--- src/rtl/width_conv_pkg.sv ---
// Shared types and constants for the 8->16 byte-pair packing arbiter.
//   state_e : arbiter FSM state (IDLE, LOW, OUT), 2-bit encoded
//   BYTE_W  : width of one requester byte
//   WORD_W  : width of one packed output word
package width_conv_pkg;

  localparam int BYTE_W = 8;
  localparam int WORD_W = 16;

  typedef enum logic [1:0] {
    IDLE = 2'd0,
    LOW  = 2'd1,
    OUT  = 2'd2
  } state_e;

endpackage

--- src/rtl/rr_pick.sv ---
// Combinational round-robin finder.
// Returns the first asserted request found by searching from ptr+1 upward
// and wrapping modulo NUM_REQ, so ptr itself has the lowest priority.
// Ports:
//   req  in  NUM_REQ  request vector
//   ptr  in  ID_W     index of the most recently served requester
//   any  out 1        at least one request is asserted
//   idx  out ID_W     index of the winning request (0 when any=0)
module rr_pick
  import width_conv_pkg::*;
#(
  parameter int NUM_REQ = 4,
  parameter int ID_W    = $clog2(NUM_REQ)
) (
  input  logic [NUM_REQ-1:0] req,
  input  logic [ID_W-1:0]    ptr,
  output logic               any,
  output logic [ID_W-1:0]    idx
);

  int            cand;
  logic [ID_W-1:0] cand_idx;

  // Walk the offsets from farthest to nearest so the nearest hit wins.
  always_comb begin
    any      = 1'b0;
    idx      = '0;
    cand     = 0;
    cand_idx = '0;
    for (int k = NUM_REQ; k >= 1; k--) begin
      cand     = (int'(ptr) + k) % NUM_REQ;
      cand_idx = ID_W'(cand);
      if (req[cand_idx]) begin
        any = 1'b1;
        idx = cand_idx;
      end
    end
  end

endmodule

--- src/rtl/width_8to16_arbiter.sv ---
// Shares one 8->16 byte-pair packer among NUM_REQ byte-stream requesters.
// One requester is granted per 16-bit word in round-robin order and keeps the
// grant until its second byte arrives (or the wait times out).
// Ports:
//   clk        in   1            clock, rising edge
//   rst_n      in   1            asynchronous reset, active low
//   req_valid  in   NUM_REQ      per-requester byte valid
//   req_data   in   NUM_REQ*8    requester i on [8i+7:8i]
//   req_ready  out  NUM_REQ      per-requester accept, at most one bit high
//   out_valid  out  1            packed word valid
//   out_data   out  16           {first byte, second byte}
//   out_id     out  ID_W         requester that produced out_data
//   out_ready  in   1            consumer accept
//   abort      out  1            one-cycle pulse when a pair is dropped
module width_8to16_arbiter
  import width_conv_pkg::*;
#(
  parameter  int NUM_REQ = 4,
  parameter  int TIMEOUT = 16,
  localparam int ID_W    = $clog2(NUM_REQ)
) (
  input  logic                      clk,
  input  logic                      rst_n,
  input  logic [NUM_REQ-1:0]        req_valid,
  input  logic [NUM_REQ*BYTE_W-1:0] req_data,
  output logic [NUM_REQ-1:0]        req_ready,
  output logic                      out_valid,
  output logic [WORD_W-1:0]         out_data,
  output logic [ID_W-1:0]           out_id,
  input  logic                      out_ready,
  output logic                      abort
);

  localparam int TMR_W      = (TIMEOUT > 1) ? $clog2(TIMEOUT) : 1;
  localparam int TMR_LAST_I = (TIMEOUT > 0) ? TIMEOUT - 1 : 0;
  localparam logic [TMR_W-1:0] TMR_LAST = TMR_LAST_I[TMR_W-1:0];

  state_e              state_q;
  logic [BYTE_W-1:0]   hi_q;
  logic [ID_W-1:0]     gnt_q;
  logic [ID_W-1:0]     rr_ptr_q;
  logic [TMR_W-1:0]    timer_q;
  logic                out_valid_q;
  logic [WORD_W-1:0]   out_data_q;
  logic [ID_W-1:0]     out_id_q;
  logic                abort_q;

  logic                pick_any;
  logic [ID_W-1:0]     pick_idx;
  logic [BYTE_W-1:0]   first_byte;
  logic [BYTE_W-1:0]   second_byte;

  function automatic logic [BYTE_W-1:0] byte_of(
    input logic [NUM_REQ*BYTE_W-1:0] bus,
    input logic [ID_W-1:0]           sel
  );
    byte_of = '0;
    for (int i = 0; i < NUM_REQ; i++) begin
      if (ID_W'(i) == sel) byte_of = bus[i*BYTE_W +: BYTE_W];
    end
  endfunction

  function automatic logic [NUM_REQ-1:0] onehot(input logic [ID_W-1:0] sel);
    onehot = '0;
    for (int i = 0; i < NUM_REQ; i++) begin
      if (ID_W'(i) == sel) onehot[i] = 1'b1;
    end
  endfunction

  rr_pick #(
    .NUM_REQ(NUM_REQ),
    .ID_W   (ID_W)
  ) u_pick (
    .req(req_valid),
    .ptr(rr_ptr_q),
    .any(pick_any),
    .idx(pick_idx)
  );

  assign first_byte  = byte_of(req_data, pick_idx);
  assign second_byte = byte_of(req_data, gnt_q);

  // The first byte is accepted in the same cycle the winner is chosen, so
  // req_ready is combinational in IDLE. It is gated with rst_n so that no
  // byte is acknowledged while the FSM is held in reset.
  always_comb begin
    req_ready = '0;
    case (state_q)
      IDLE:    if (pick_any && rst_n) req_ready = onehot(pick_idx);
      LOW:     req_ready = onehot(gnt_q);
      default: req_ready = '0;
    endcase
  end

  always_ff @(posedge clk or negedge rst_n) begin
    if (!rst_n) begin
      state_q     <= IDLE;
      hi_q        <= '0;
      gnt_q       <= '0;
      rr_ptr_q    <= ID_W'(NUM_REQ - 1);
      timer_q     <= '0;
      out_valid_q <= 1'b0;
      out_data_q  <= '0;
      out_id_q    <= '0;
      abort_q     <= 1'b0;
    end else begin
      abort_q <= 1'b0;
      case (state_q)
        IDLE: begin
          if (pick_any) begin
            hi_q    <= first_byte;
            gnt_q   <= pick_idx;
            timer_q <= '0;
            state_q <= LOW;
          end
        end
        LOW: begin
          timer_q <= timer_q + TMR_W'(1);
          if (req_valid[gnt_q]) begin
            out_data_q  <= {hi_q, second_byte};
            out_id_q    <= gnt_q;
            out_valid_q <= 1'b1;
            state_q     <= OUT;
          end else if (TIMEOUT != 0 && timer_q == TMR_LAST) begin
            // The half-built pair is dropped; the stalled requester moves
            // to lowest priority so the others get a turn first.
            abort_q  <= 1'b1;
            rr_ptr_q <= gnt_q;
            state_q  <= IDLE;
          end
        end
        OUT: begin
          if (out_ready) begin
            out_valid_q <= 1'b0;
            rr_ptr_q    <= gnt_q;
            state_q     <= IDLE;
          end
        end
        default: state_q <= IDLE;
      endcase
    end
  end

  assign out_valid = out_valid_q;
  assign out_data  = out_data_q;
  assign out_id    = out_id_q;
  assign abort     = abort_q;

endmodule

--- config.mk ---
export PLATFORM = asap7
export DESIGN_NAME = width_8to16_arbiter
export DESIGN_NICKNAME = d
export VERILOG_FILES = /design/src/rtl/width_conv_pkg.sv /design/src/rtl/rr_pick.sv /design/src/rtl/width_8to16_arbiter.sv
export SDC_FILE = /design/constraint.sdc
export NUM_CORES = 1
export LEC_CHECK = 0
export BUFFER_PORTS_ARGS = -buffer_cell BUFx2_ASAP7_75t_R
export CAP_MARGIN = 20
export CORE_AREA = 1 1 15.1 8.3
export CORNER = TC
export CTS_CLUSTER_SIZE = 24
export DETAILED_ROUTE_END_ITERATION = 12
export DIE_AREA = 0 0 16.1 9.3
export PLACE_DENSITY = 0.71
export SYNTH_ARGS = -nofsm -noshare
export SYNTH_HDL_FRONTEND = slang
export SYNTH_SLANG_ARGS = --single-unit
--- constraint.sdc ---
# times in ps, capacitances in fF
create_clock -name clk -period 400 [get_ports clk]
set_input_delay 80 -clock clk [delete_from_list [all_inputs] [get_ports clk]]
set_output_delay 80 -clock clk [all_outputs]
set_load 1 [all_outputs]
--- asap7_excerpts/config.mk ---
# From asap7/config.mk (excerpt)
# The design's config.mk overrides what is set with ?=.
export DONT_USE_CELLS          = *x1p*_ASAP7* *xp*_ASAP7*
export DONT_USE_CELLS          += SDF* ICG*
export IO_PLACER_H             ?= M4
export IO_PLACER_V             ?= M5
export MIN_ROUTING_LAYER       ?= M2
export MIN_CLK_ROUTING_LAYER   ?= M4
export MAX_ROUTING_LAYER       ?= M7
--- asap7_excerpts/tech.lef ---
# From asap7/lef/asap7_tech_1x_201209.lef (excerpt)
LAYER M2
  TYPE ROUTING ;
  DIRECTION HORIZONTAL ;
  WIDTH 0.018 ;
  PITCH 0.045 0.036 ;
END M2
LAYER M3
  TYPE ROUTING ;
  DIRECTION VERTICAL ;
  PITCH 0.036 ;
  WIDTH 0.018 ;
END M3
LAYER M4
  TYPE ROUTING ;
  DIRECTION HORIZONTAL ;
  PITCH 0.048 ;
  WIDTH 0.024 ;
END M4
LAYER M5
  TYPE ROUTING ;
  DIRECTION VERTICAL ;
  PITCH 0.048 ;
  WIDTH 0.024 ;
END M5
LAYER M6
  TYPE ROUTING ;
  DIRECTION HORIZONTAL ;
  PITCH 0.064 ;
  WIDTH 0.032 ;
END M6
LAYER M7
  TYPE ROUTING ;
  DIRECTION VERTICAL ;
  PITCH 0.064 ;
  WIDTH 0.032 ;
  TYPE ROUTING ;
  DIRECTION VERTICAL ;
END M7
# From asap7/lef/asap7sc7p5t_28_R_1x_220121a.lef (excerpt)
SITE asap7sc7p5t
  CLASS CORE ;
  SIZE 0.054 BY 0.270 ;
END asap7sc7p5t
--- asap7_excerpts/setRC.tcl ---
# From asap7/setRC.tcl (excerpt)
# Resistance in kohm and capacitance in fF, per um of wire. Final timing uses extracted values instead.
set_layer_rc -layer M2 -resistance 4.62311E-02 -capacitance 1.84542E-01
set_layer_rc -layer M3 -resistance 3.63251E-02 -capacitance 1.53955E-01
set_layer_rc -layer M4 -resistance 2.03083E-02 -capacitance 1.89434E-01
set_layer_rc -layer M5 -resistance 1.93005E-02 -capacitance 1.71593E-01
set_layer_rc -layer M6 -resistance 1.18619E-02 -capacitance 1.76146E-01
set_layer_rc -layer M7 -resistance 1.25311E-02 -capacitance 1.47030E-01
set_wire_rc -signal -resistance 3.23151E-02 -capacitance 1.73323E-01
set_wire_rc -clock -resistance 5.13971E-02 -capacitance 1.44549E-01
--- asap7_excerpts/cells.lib ---
/* An excerpt, not the whole library; the values are those that the flow read. Cells: for some kinds
   of gate, the type with the most instances after synthesis (run 1). It also covers part of the
   worst setup path after synthesis (run 1). Delay tables are given for some arcs of that path, cut
   to the rows and columns near its slews and loads. The other tables are samples, cut to their
   first index points. All files have the units and conditions of the first. Everything else is left
   out. */
/* asap7/lib/NLDM/asap7sc7p5t_INVBUF_RVT_TT_nldm_220122.lib.gz */
library (asap7sc7p5t_INVBUF_RVT_TT_nldm_211120) {
  delay_model : table_lookup;
  capacitive_load_unit (1,ff);
  leakage_power_unit : "1pW";
  time_unit : "1ps";
  voltage_unit : "1V";
  nom_temperature : 25;
  nom_voltage : 0.7;
  operating_conditions (PVT_0P7V_25C) {
    process : 1;
    temperature : 25;
    voltage : 0.7;
  }
  lu_table_template (delay_template_7x7_x1) {
    variable_1 : input_net_transition;
    variable_2 : total_output_net_capacitance;
  }
  cell (BUFx2_ASAP7_75t_R) {
    area : 0.0729;
    pin (Y) {
      direction : output;
      function : "A";
      timing () {
        related_pin : "A";
        timing_sense : positive_unate;
        timing_type : combinational;
        cell_rise (delay_template_7x7_x1) {
          index_1 ("10, 20, 40, 80");
          index_2 ("2.88, 5.76");
          values ( \
            "22.2233, 28.3809", \
            "25.515, 31.5351", \
            "31.04, 37.1229", \
            "38.488, 44.615" \
          );
        }
      }
    }
    pin (A) {
      direction : input;
      capacitance : 0.534279;
    }
  }
  cell (INVx1_ASAP7_75t_R) {
    area : 0.04374;
    leakage_power () {
      value : 51.1588;
    }
    pin (Y) {
      direction : output;
      function : "!A";
      timing () {
        related_pin : "A";
        timing_sense : negative_unate;
        timing_type : combinational;
        cell_rise (delay_template_7x7_x1) {
          index_1 ("5, 10");
          index_2 ("0.72, 1.44");
          values ( \
            "6.90715, 9.84125", \
            "8.69936, 11.6159" \
          );
        }
      }
    }
    pin (A) {
      direction : input;
      capacitance : 0.619928;
    }
  }
}
/* asap7/lib/NLDM/asap7sc7p5t_OA_RVT_TT_nldm_211120.lib.gz */
library (asap7sc7p5t_OA_RVT_TT_nldm_211120) {
  lu_table_template (delay_template_7x7_x1) {
    variable_1 : input_net_transition;
    variable_2 : total_output_net_capacitance;
  }
  power_lut_template (power_template_7x7_x1) {
    variable_1 : input_transition_time;
    variable_2 : total_output_net_capacitance;
  }
  cell (OA211x2_ASAP7_75t_R) {
    area : 0.11664;
    leakage_power () {
      value : 158.446;
    }
    pin (Y) {
      direction : output;
      function : "(A1 * B * C) + (A2 * B * C)";
      internal_power () {
        related_pin : "C";
        when : "(!A1 * A2 * B)";
        rise_power (power_template_7x7_x1) {
          index_1 ("5, 10, 20");
          index_2 ("1.44, 2.88, 5.76");
          values ( \
            "0.182451, 0.188444, 0.196101", \
            "0.18054, 0.186668, 0.194851", \
            "0.179179, 0.184837, 0.192528" \
          );
        }
      }
    }
    pin (A1) {
      direction : input;
      capacitance : 0.488092;
    }
    pin (A2) {
      direction : input;
      capacitance : 0.516908;
    }
    pin (B) {
      direction : input;
      capacitance : 0.393812;
    }
    pin (C) {
      direction : input;
      capacitance : 0.404454;
    }
  }
  cell (OA31x2_ASAP7_75t_R) {
    area : 0.2187;
    pin (Y) {
      direction : output;
      function : "(A1 * B1) + (A2 * B1) + (A3 * B1)";
      timing () {
        related_pin : "A2";
        timing_sense : positive_unate;
        timing_type : combinational;
        cell_rise (delay_template_7x7_x1) {
          index_1 ("20, 40");
          index_2 ("1.44, 2.88");
          values ( \
            "30.4807, 34.4155", \
            "36.6358, 40.5622" \
          );
        }
      }
    }
    pin (A1) {
      direction : input;
      capacitance : 0.881756;
    }
    pin (A2) {
      direction : input;
      capacitance : 0.886317;
    }
    pin (A3) {
      direction : input;
      capacitance : 1.06364;
    }
    pin (B1) {
      direction : input;
      capacitance : 0.5018;
    }
  }
}
/* asap7/lib/NLDM/asap7sc7p5t_SEQ_RVT_TT_nldm_220123.lib */
library (asap7sc7p5t_SEQ_RVT_TT_nldm_220123) {
  power_lut_template (passive_power_template_7x1) {
    variable_1 : input_transition_time;
  }
  cell (DFFASRHQNx1_ASAP7_75t_R) {
    area : 0.37908;
    leakage_power () {
      value : 288.555;
    }
    pin (QN) {
      direction : output;
      function : "IQN";
    }
    pin (CLK) {
      direction : input;
      capacitance : 0.462899;
      internal_power () {
        when : "(!D * !RESETN * !SETN * !QN)";
        rise_power (passive_power_template_7x1) {
          index_1 ("5, 10");
          values ( \
            "0.267014, 0.264108" \
          );
        }
      }
    }
    pin (D) {
      direction : input;
      capacitance : 0.561679;
    }
    pin (RESETN) {
      direction : input;
      capacitance : 0.73979;
    }
    pin (SETN) {
      direction : input;
      capacitance : 1.07945;
    }
    ff (IQN,IQNN) {
      clear : "!SETN";
      clocked_on : "CLK";
      next_state : "!D";
      preset : "!RESETN";
    }
  }
}
/* asap7/lib/NLDM/asap7sc7p5t_SIMPLE_RVT_TT_nldm_211120.lib.gz */
library (asap7sc7p5t_SIMPLE_RVT_TT_nldm_211120) {
  lu_table_template (delay_template_7x7_x1) {
    variable_1 : input_net_transition;
    variable_2 : total_output_net_capacitance;
  }
  cell (AND2x2_ASAP7_75t_R) {
    area : 0.08748;
    leakage_power () {
      value : 149.786;
    }
    pin (Y) {
      direction : output;
      function : "(A * B)";
    }
    pin (A) {
      direction : input;
      capacitance : 0.483326;
    }
    pin (B) {
      direction : input;
      capacitance : 0.526322;
    }
  }
  cell (AND3x1_ASAP7_75t_R) {
    area : 0.08748;
    pin (Y) {
      direction : output;
      function : "(A * B * C)";
      timing () {
        related_pin : "B";
        timing_sense : positive_unate;
        timing_type : combinational;
        cell_rise (delay_template_7x7_x1) {
          index_1 ("10, 20, 40");
          index_2 ("0.72, 1.44");
          values ( \
            "24.1001, 27.8392", \
            "26.3619, 30.0796", \
            "30.2558, 34.1009" \
          );
        }
      }
    }
    pin (A) {
      direction : input;
      capacitance : 0.589755;
    }
    pin (B) {
      direction : input;
      capacitance : 0.553015;
    }
    pin (C) {
      direction : input;
      capacitance : 0.55229;
    }
  }
}
# The excerpt's cells in the synthesized netlist (run 1)
[synth_cell_usage]
columns = ["cell", "n", "area_um2"]
rows = [
  ["INVx1", 47, 2.056],
  ["DFFASRHQNx1", 38, 14.405],
  ["AND2x2", 29, 2.537],
  ["OA211x2", 26, 3.033],
  ["BUFx2", 17, 1.239],
  ["AND3x1", 5, 0.437],
  ["OA31x2", 1, 0.219],
  ["other types (22)", 162, 19.173],
  ["all cells", 325, 43.098],
]

# Cell delays on the worst setup path before layout (run 1)
# OpenSTA, ideal clock, no wires.
[synth_path_start]
path_type = "input to output"
port_arrival_ps = 80.0
[synth_arcs]
columns = ["cell", "arc", "edges", "input_transition_ps", "fanout", "load_fF", "cell_delay_ps"]
rows = [
  ["INVx1", "A->Y", "fall->rise", 0.0, 2, 1.18, 7.0],
  ["BUFx3", "A->Y", "rise->rise", 11.9, 10, 9.59, 29.6],
  ["OA31x2", "A2->Y", "rise->rise", 32.0, 2, 1.82, 35.2],
  ["OA21x2", "B->Y", "rise->rise", 15.4, 9, 4.93, 32.4],
  ["BUFx2", "A->Y", "rise->rise", 26.9, 10, 5.50, 32.9],
  ["AND3x1", "B->Y", "rise->rise", 28.0, 2, 0.80, 28.4],
  ["AO32x1", "B2->Y", "rise->rise", 13.9, 1, 1.00, 26.2],
]
[synth_path_end]
t_arrival_ps = 271.7
required_time_ps = 320.0
setup_slack_ps = 48.3

==> flow_metrics.py, run 1 <==
metrics = {
    "run_status": {
        "outcome": "complete, no violations",
    },
    "routing": {
        "dr.first_iter.drc_count": 110,
        "drcViolationCount": 0,
        "drt_pass1_iterations": 4,
        "routedWlPerCell_um": 2.059,
        "routed-via-count": 3416,
        "wirelength_um": 972,
        "final_antenna_net_count": 0,
        "via_per_inst": 7.237,
    },
    "timing": {
        "finalCritPeriodShare": 0.9729,
        "finalSetupTns_ps": 0,
        "rsz0062_at_grt": "false",
        "worst_pin_slew_ps": 174.4,
        "finalSetupViolCount": 0,
        "fin_hold_ws_ps": 49.39,
        "max_freq_mhz": 2570,
        "skew_ps": 2.842,
        "hold_viol": 0,
        "fin_crit_ps": 389.1,
        "slew_headroom": 0.4550,
        "slew_viol_final": 0,
    },
    "cts": {
        "cts_tree": "built",
        "cts_num_sinks": 38,
        "clockRootBuffer": "BUFx4",
        "numCtsBuffers": 5,
        "postCtsSetupBuffers": 0,
        "path_clk_slew_ps": 22,
        "hold_buffers": 0,
        "cts_max_level": 2,
        "cts-resized-gates": 0,
        "clock_latency_ps": 55,
        "cts_buffer_depth": 2,
    },
    "critical_path": {
        "worstSetupStartpointType": "flop",
        "arrival_ps": 309,
        "worstSetupPathType": "reg -> out",
        "slowest_delay_ps": 72,
        "crit_required_ps": 320,
        "crit_path_top_delay_cell": "DFFASRHQNx1",
        "crit_buf_inv": 2,
        "cp_cell_sequence": "INVx1, AND2x2, OAI21x1, AND3x1, AO32x1, BUFx2",
        "cpLargestDelayFamily": "flip-flops",
        "worstPathMaxFanout": 9,
        "endpoint_kind": "output pin",
        "reg2reg_slack_ps": 78,
    },
    "cells_and_area": {
        "final-seq-area_um2": 14.41,
        "diodes": 0,
        "fillers": 530,
        "multiInputGateArea_um2": 24.04,
        "final_cells": 472,
        "layout.nets": 459,
        "drive_above_1_share": 0.4143,
        "syn_to_final_growth_pct": 17.42,
    },
    "placed_design": {
        "io_buffers": 62,
        "finalWeightedCongestion": 0.5659,
        "placedCellCount": 465,
        "hpwl_um": 737.4,
    },
    "power": {
        "clkPwrFrac": 0.100,
        "swShare": 0.4225,
        "power_density_nw_per_um2": 15760,
        "p_int_mw": 0.4606,
        "irDropWorstVdd_uv": 3170,
        "p_sw_mw": 0.3370,
        "seq_power_share": 0.310,
        "pwr-share-comb": 0.590,
        "p_total_mw": 0.7977,
        "p_leak_nw": 33.85,
    },
    "logic_synthesis": {
        "synth_area_leader_cell": "DFFASRHQNx1",
        "synth_area_um2": 43.10,
        "synth_area_leaders": "DFFASRHQNx1 (33%), OA211x2 (7.0%), AND2x2 (5.9%)",
        "synth_area_per_cell_um2": 0.1326,
        "yosys.area.top_type_share": 0.3342,
        "synth-seq-cells": 38,
        "synthDistinctLibCells": 29,
        "synthCells": 325,
        "netlist_top_cells_count": "INVx1 (47), DFFASRHQNx1 (38), AND2x2 (29), OA211x2 (26), NAND2x1 (24)",
        "ys_seq_area_frac": 0.3342,
        "ys.flop_type": "DFFASRHQNx1",
        "ys_warn_count": 1,
        "yosysMostFrequentCell": "INVx1",
        "async_flop_share": 1.000,
    },
    "job": {
        "drv_cap": 0,
    },
    "floorplan": {
        "core-area_um2": 98.56,
        "die_y_um": 9.300,
        "initial_core_util": 0.4373,
        "ios": 63,
        "die_w_um": 16.10,
        "rows": 26,
        "dieArea_um2": 149.7,
    },
    "grt": {
        "grt_pass1_wl_um": 1525,
        "grt_pass1_vias": 3162,
        "grt_use_total": 0.07936,
        "grt-ovfl-total": 0,
        "grt_max_degree": 39,
    },
    "min_path": {
        "hold_path.class": "in -> reg",
    },
}
==> sequential cells by signal, indices dropped and copies added, names as in the netlist <==
register	cells
abort	1
gnt_q	2
hi_q	8
out_data	16
out_id	2
out_valid	1
rr_ptr_q	2
state_q	2
timer_q	4
==> per-layer routing <==
metal / global-route usage / wire [um] / up-vias
M1: - / - / 1309
M2: 0.1693 / 348 / 1852
M3: 0.1648 / 491 / 199
M4: 0.02100 / 76 / 56
M5: 0.03029 / 56 / 0
M6: 0 / 0 / 0
M7: 0 / 0 / -
==> power groups by stage <==
stage / clock, mW / sequential (mW) / combinational [mW]
after floorplan: 0 / 0.236 / 0.405
after global placement: 0 / 0.250 / 0.467
after detailed placement: 0 / 0.251 / 0.470
after CTS: 0.0809 / 0.248 / 0.471
after global routing: 0.0848 / 0.252 / 0.493
final: 0.0801 / 0.247 / 0.470
==> logic make-up (layout without fill, tap and decap cells) <==
kind of cell / count (synthesis) / in the layout / synth area share
other: 1 / 38 / 0.001015
AND/OR/NAND/NOR: 110 / 110 / 0.2317
buffers and inverters: 75 / 133 / 0.1069
flip-flops: 38 / 38 / 0.3342
AO/OA/AOI/OAI: 101 / 101 / 0.3261
==> worst min-delay path, cell delays in order <==
cell,delay (ps)
BUFx2,16
OR3x1,17
NAND2x1,8
==> through the flow <==
step / utilization / instance area, um2 / worst slack [ps]
2_1_floorplan: - / 44.72 / 48.31
3_3_place_gp: 0.5041 / 49.69 / 51.83
3_5_place_dp: 0.5041 / 49.69 / 47.19
4_1_cts: 0.5135 / 50.61 / 11.30
5_1_grt: 0.5135 / 50.61 / 0.5304
6_report: 0.5135 / 50.61 / 10.85
==> worst paths after layout <==
path,end,depth (start not counted),startpoint
worst min register to register,out_data[4],1,out_data[4]
worst min-delay path,state_q[1],3,out_ready
min in group asynchronous,out_id[1],2,rst_n
worst max register to register,out_data[8],5,gnt_q[0]
worst max-delay path,req_ready[1],6,rr_ptr_q[1]
max in group asynchronous,rr_ptr_q[1],2,rst_n
==> placed cells by master (no fill, tap or decap), drive strengths merged, types with 9 or more instances in the layout <==
master / n
OAI21: 14
INV: 47
AOI221: 9
OR3: 13
BUF: 86
AND4: 16
OA211: 26
AOI21: 9
OR4: 9
NOR2: 12
DFFASRHQN: 38
NAND2: 24
OA21: 11
AND2: 29
TIEHI: 38
==> layout make-up <==
| class | count | share of cell area |
|---|---|---|
| Tie cell | 38 | 0.03284 |
| Inverter | 47 | 0.04062 |
| Multi-Input combinational cell | 211 | 0.4751 |
| Clock buffer | 7 | 0.01815 |
| Timing Repair Buffer | 79 | 0.1187 |
| Sequential cell | 38 | 0.2846 |
| Tap cell | 52 | 0.02996 |
Note: power is estimated with default switching activity, not from simulation.
==> run 2, diff against run 1 <==
Clock period 400 ps to 480 ps, I/O delays scaled along.
==> flow_metrics.py, run 2 (synthesized netlist as in run 1, its figures left out) <==
metrics = {
    "timing": {
        "finalSetupViolCount": 0,
        "skew_ps": 3.434,
        "slew_headroom": 0.5051,
        "slew_viol_final": 0,
        "fin_hold_ws_ps": 56.00,
        "finalCritPeriodShare": 0.9263,
        "max_freq_mhz": 2249,
        "hold_viol": 0,
        "fin_crit_ps": 444.6,
        "finalSetupTns_ps": 0,
        "rsz0062_at_grt": "false",
        "worst_pin_slew_ps": 158.4,
    },
    "cts": {
        "hold_buffers": 0,
        "cts-resized-gates": 0,
        "clockRootBuffer": "BUFx4",
        "cts_buffer_depth": 2,
        "cts_tree": "built",
        "postCtsSetupBuffers": 0,
        "clock_latency_ps": 56,
        "cts_num_sinks": 38,
        "cts_max_level": 2,
        "path_clk_slew_ps": 22,
        "numCtsBuffers": 5,
    },
    "critical_path": {
        "worstPathMaxFanout": 10,
        "worstSetupStartpointType": "flop",
        "worstSetupPathType": "reg -> out",
        "slowest_delay_ps": 73,
        "reg2reg_slack_ps": 159,
        "cp_cell_sequence": "INVx1, AND3x1, AO221x1, AO32x1, BUFx2",
        "arrival_ps": 349,
        "endpoint_kind": "output pin",
        "crit_required_ps": 384,
        "crit_path_top_delay_cell": "DFFASRHQNx1",
    },
    "run_status": {
        "outcome": "complete, no violations",
    },
    "grt": {
        "grt-ovfl-total": 0,
        "grt_pass1_vias": 3080,
        "grt_use_total": 0.07592,
        "grt_pass1_wl_um": 1470,
        "grt_max_degree": 39,
    },
    "routing": {
        "final_antenna_net_count": 0,
        "dr.first_iter.drc_count": 84,
        "drt_pass1_iterations": 4,
        "routed-via-count": 3346,
        "drcViolationCount": 0,
        "wirelength_um": 927,
        "via_per_inst": 7.104,
        "routedWlPerCell_um": 1.968,
    },
    "cells_and_area": {
        "drive_above_1_share": 0.4129,
        "final_cell_mix": "BUFx2 (62), INVx1 (47), DFFASRHQNx1 (38), TIEHIx1 (38), AND2x2 (29)",
        "utilization": 0.5129,
        "final_cells": 471,
        "final_common_cell": "BUFx2",
        "layout.nets": 457,
        "diodes": 0,
        "largest_reg_flops": 16,
        "syn_to_final_growth_pct": 17.29,
    },
    "floorplan": {
        "rows": 26,
        "initial_core_util": 0.4373,
        "core-area_um2": 98.56,
        "die_w_um": 16.10,
        "die_y_um": 9.300,
        "dieArea_um2": 149.7,
        "ios": 63,
    },
    "placed_design": {
        "placedCellCount": 463,
        "hpwl_um": 710.4,
        "finalWeightedCongestion": 0.5345,
        "io_buffers": 62,
    },
    "power": {
        "p_total_mw": 0.6653,
        "power_density_nw_per_um2": 13160,
        "irDropWorstVdd_uv": 2835,
        "p_leak_nw": 33.74,
    },
    "min_path": {
        "hold_path.class": "reg -> reg",
    },
    "job": {
        "drv_cap": 0,
    },
}
run 2: power breakdown:
part	total, mW	internal [mW]	switching (mW)
logic	0.393	0.187	0.207
clock network	0.0703	0.0396	0.0306
registers	0.202	0.161	0.0410
run 2: worst paths after layout:
check / startpoint / end / depth (start not counted)
min in group asynchronous: rst_n / hi_q[2] / 2
min reg2reg: out_data[2] / out_data[2] / 1
max in group asynchronous: rst_n / rr_ptr_q[1] / 2
min: out_data[2] / out_data[2] / 1
max reg2reg: gnt_q[1] / out_data[7] / 5
max: rr_ptr_q[1] / req_ready[3] / 5
run 2: metal layers:
layer / track usage / share of wire / routed length [um]
M2: 0.1638 / 0.37 / 339
M3: 0.1557 / 0.51 / 473
M4: 0.01841 / 0.061 / 57
M5: 0.03113 / 0.060 / 56
M6: 0 / 0 / 0
M7: 0 / 0 / 0
run 2: final cells by class:
type / count / area (um2)
fillers: 535 / 48.01
multi-input cells: 211 / 24.04
flip-flops and latches: 38 / 14.41
repair buffers: 77 / 5.832
inverters: 47 / 2.056
tie cells: 38 / 1.662
well taps: 52 / 1.516
clock buffers: 8 / 1.035
run 2: worst max-delay path: cells and delay by family (launching register included):
| family | cells | cell delay [ps] |
|---|---|---|
| flip-flops | 1 | 73 |
| buffers and inverters | 2 | 56 |
| AND/OR/NAND/NOR | 1 | 60 |
| AO/OA/AOI/OAI | 2 | 103 |
run 2: metrics by stage:
stage / setup WS, ps / cell area, um2
6_report: 35.40 / 50.55
3_3_place_gp: 59.89 / 49.51
4_1_cts: 33.97 / 50.55
2_1_floorplan: 96.31 / 44.72
5_1_grt: 20.97 / 50.55
3_5_place_dp: 58.78 / 49.51
==> run 3, diff against run 2 <==
Settings changed: GPL_TIMING_DRIVEN set to 0, RECOVER_POWER set to 25.
==> flow_metrics.py, run 3 (synthesized netlist as in run 1, its figures left out) <==
metrics = {
    "run_status": {
        "outcome": "complete, no violations",
    },
    "floorplan": {
        "dieArea_um2": 149.7,
        "initial_core_util": 0.4373,
        "core-area_um2": 98.56,
        "die_y_um": 9.300,
        "ios": 63,
        "rows": 26,
        "die_w_um": 16.10,
    },
    "grt": {
        "grt_pass1_wl_um": 1576,
        "grt_max_degree": 41,
        "grt-ovfl-total": 0,
        "grt_use_total": 0.08284,
        "grt_pass1_vias": 3299,
    },
    "cts": {
        "numCtsBuffers": 5,
        "postCtsSetupBuffers": 0,
        "clockRootBuffer": "BUFx4",
        "cts_max_level": 2,
        "cts_tree": "built",
        "hold_buffers": 0,
        "cts_num_sinks": 38,
        "cts_buffer_depth": 2,
        "clock_latency_ps": 56,
        "path_clk_slew_ps": 22,
        "cts-resized-gates": 0,
    },
    "job": {
        "drv_cap": 0,
    },
    "critical_path": {
        "cp_cell_sequence": "INVx1, BUFx3, OAI21x1, OA21x2, BUFx2, AND3x1, AO32x1, BUFx2",
        "crit_top_cell": "BUFx2",
        "worstPathMaxFanout": 10,
        "crit_required_ps": 384,
        "arrival_ps": 369,
        "worstSetupPathType": "reg -> out",
        "crit_buf_inv": 4,
        "worstSetupStartpointType": "flop",
        "cpLargestDelayFamily": "buffers and inverters",
        "slowest_delay_ps": 73,
        "crit_path_top_delay_cell": "DFFASRHQNx1",
        "endpoint_kind": "output pin",
    },
    "cells_and_area": {
        "final_cell_mix": "BUFx2 (81), INVx1 (47), DFFASRHQNx1 (38), TIEHIx1 (38), AND2x2 (29)",
        "syn_to_final_growth_pct": 19.28,
        "final_common_cell": "BUFx2",
        "diodes": 0,
        "layout.nets": 470,
        "final_area_um2": 51.41,
        "largest_reg_flops": 16,
        "drive_above_1_share": 0.4292,
    },
    "routing": {
        "routedWlPerCell_um": 2.087,
        "dr.first_iter.drc_count": 78,
        "wirelength_um": 1008,
        "routed-via-count": 3583,
        "drt_pass1_iterations": 4,
        "via_per_inst": 7.418,
        "final_antenna_net_count": 0,
        "drcViolationCount": 0,
    },
    "placed_design": {
        "finalWeightedCongestion": 0.5421,
        "io_buffers": 62,
        "placed_area_um2": 50.75,
        "hpwl_um": 773.9,
    },
    "power": {
        "irDropWorstVdd_uv": 2933,
        "power_density_nw_per_um2": 13030,
        "p_total_mw": 0.6700,
        "p_leak_nw": 34.61,
    },
    "timing": {
        "finalSetupTns_ps": 0,
        "finalSetupViolCount": 0,
        "finalCritPeriodShare": 0.9691,
        "fin_hold_ws_ps": 56.03,
        "worst_pin_slew_ps": 187.6,
        "rsz0062_at_grt": "false",
        "fin_crit_ps": 465.2,
        "hold_viol": 0,
        "slew_headroom": 0.4137,
        "max_freq_mhz": 2150,
        "slew_viol_final": 0,
        "skew_ps": 2.776,
    },
    "min_path": {
        "hold_path.class": "reg -> reg",
    },
}
[run 3: path summary, 6_finish.rpt]
kind	start	end	slack [ps]	depth (start not counted)
hold / removal	out_data[0]	out_data[0]	56	1
max in group asynchronous	rst_n	rr_ptr_q[0]	331	1
setup reg to reg	rr_ptr_q[1]	hi_q[5]	174	7
setup / recovery	rr_ptr_q[1]	req_ready[3]	15	8
hold reg to reg	out_data[0]	out_data[0]	56	1
min in group asynchronous	rst_n	out_valid	66	1
[run 3: power breakdown]
group	internal, mW	switching, mW
logic	0.199	0.220
clock network	0.0230	0.0296
registers	0.161	0.0376
[run 3: through the flow]
step	setup WS, ps	std cells	util
2_1_floorplan	96.31	362	-
3_3_place_gp	31.85	476	0.5149
3_5_place_dp	31.16	476	0.5149
4_1_cts	17.03	483	0.5216
5_1_grt	3.287	483	0.5216
6_report	14.83	483	0.5216
[run 3: final cells by class]
type | instances | area [um2]
well taps | 52 | 1.516
repair buffers | 62 | 4.520
inverters | 47 | 2.056
multi-input cells | 211 | 24.04
plain buffers | 28 | 2.552
tie cells | 38 | 1.662
clock buffers | 7 | 0.6561
flip-flops and latches | 38 | 14.41
fillers | 578 | 47.15
[run 3: routing by layer]
| metal | up-vias | part of all wire | routed length, um | track usage |
|---|---|---|---|---|
| M7 | - | 0 | 0 | 0 |
| M6 | 0 | 0 | 0 | 0 |
| M5 | 2 | 0.059 | 59 | 0.03365 |
| M4 | 61 | 0.095 | 96 | 0.02100 |
| M3 | 261 | 0.48 | 482 | 0.1642 |
| M2 | 1928 | 0.37 | 369 | 0.1849 |
| M1 | 1331 | - | - | - |
[run 3: worst reg2reg max path, stage by stage (launching register included)]
cell	delay (ps)
DFFASRHQNx1	73
INVx1	26
BUFx3	37
OAI21x1	20
OA21x2	39
BUFx2	40
AND4x1	24
OR4x1	40
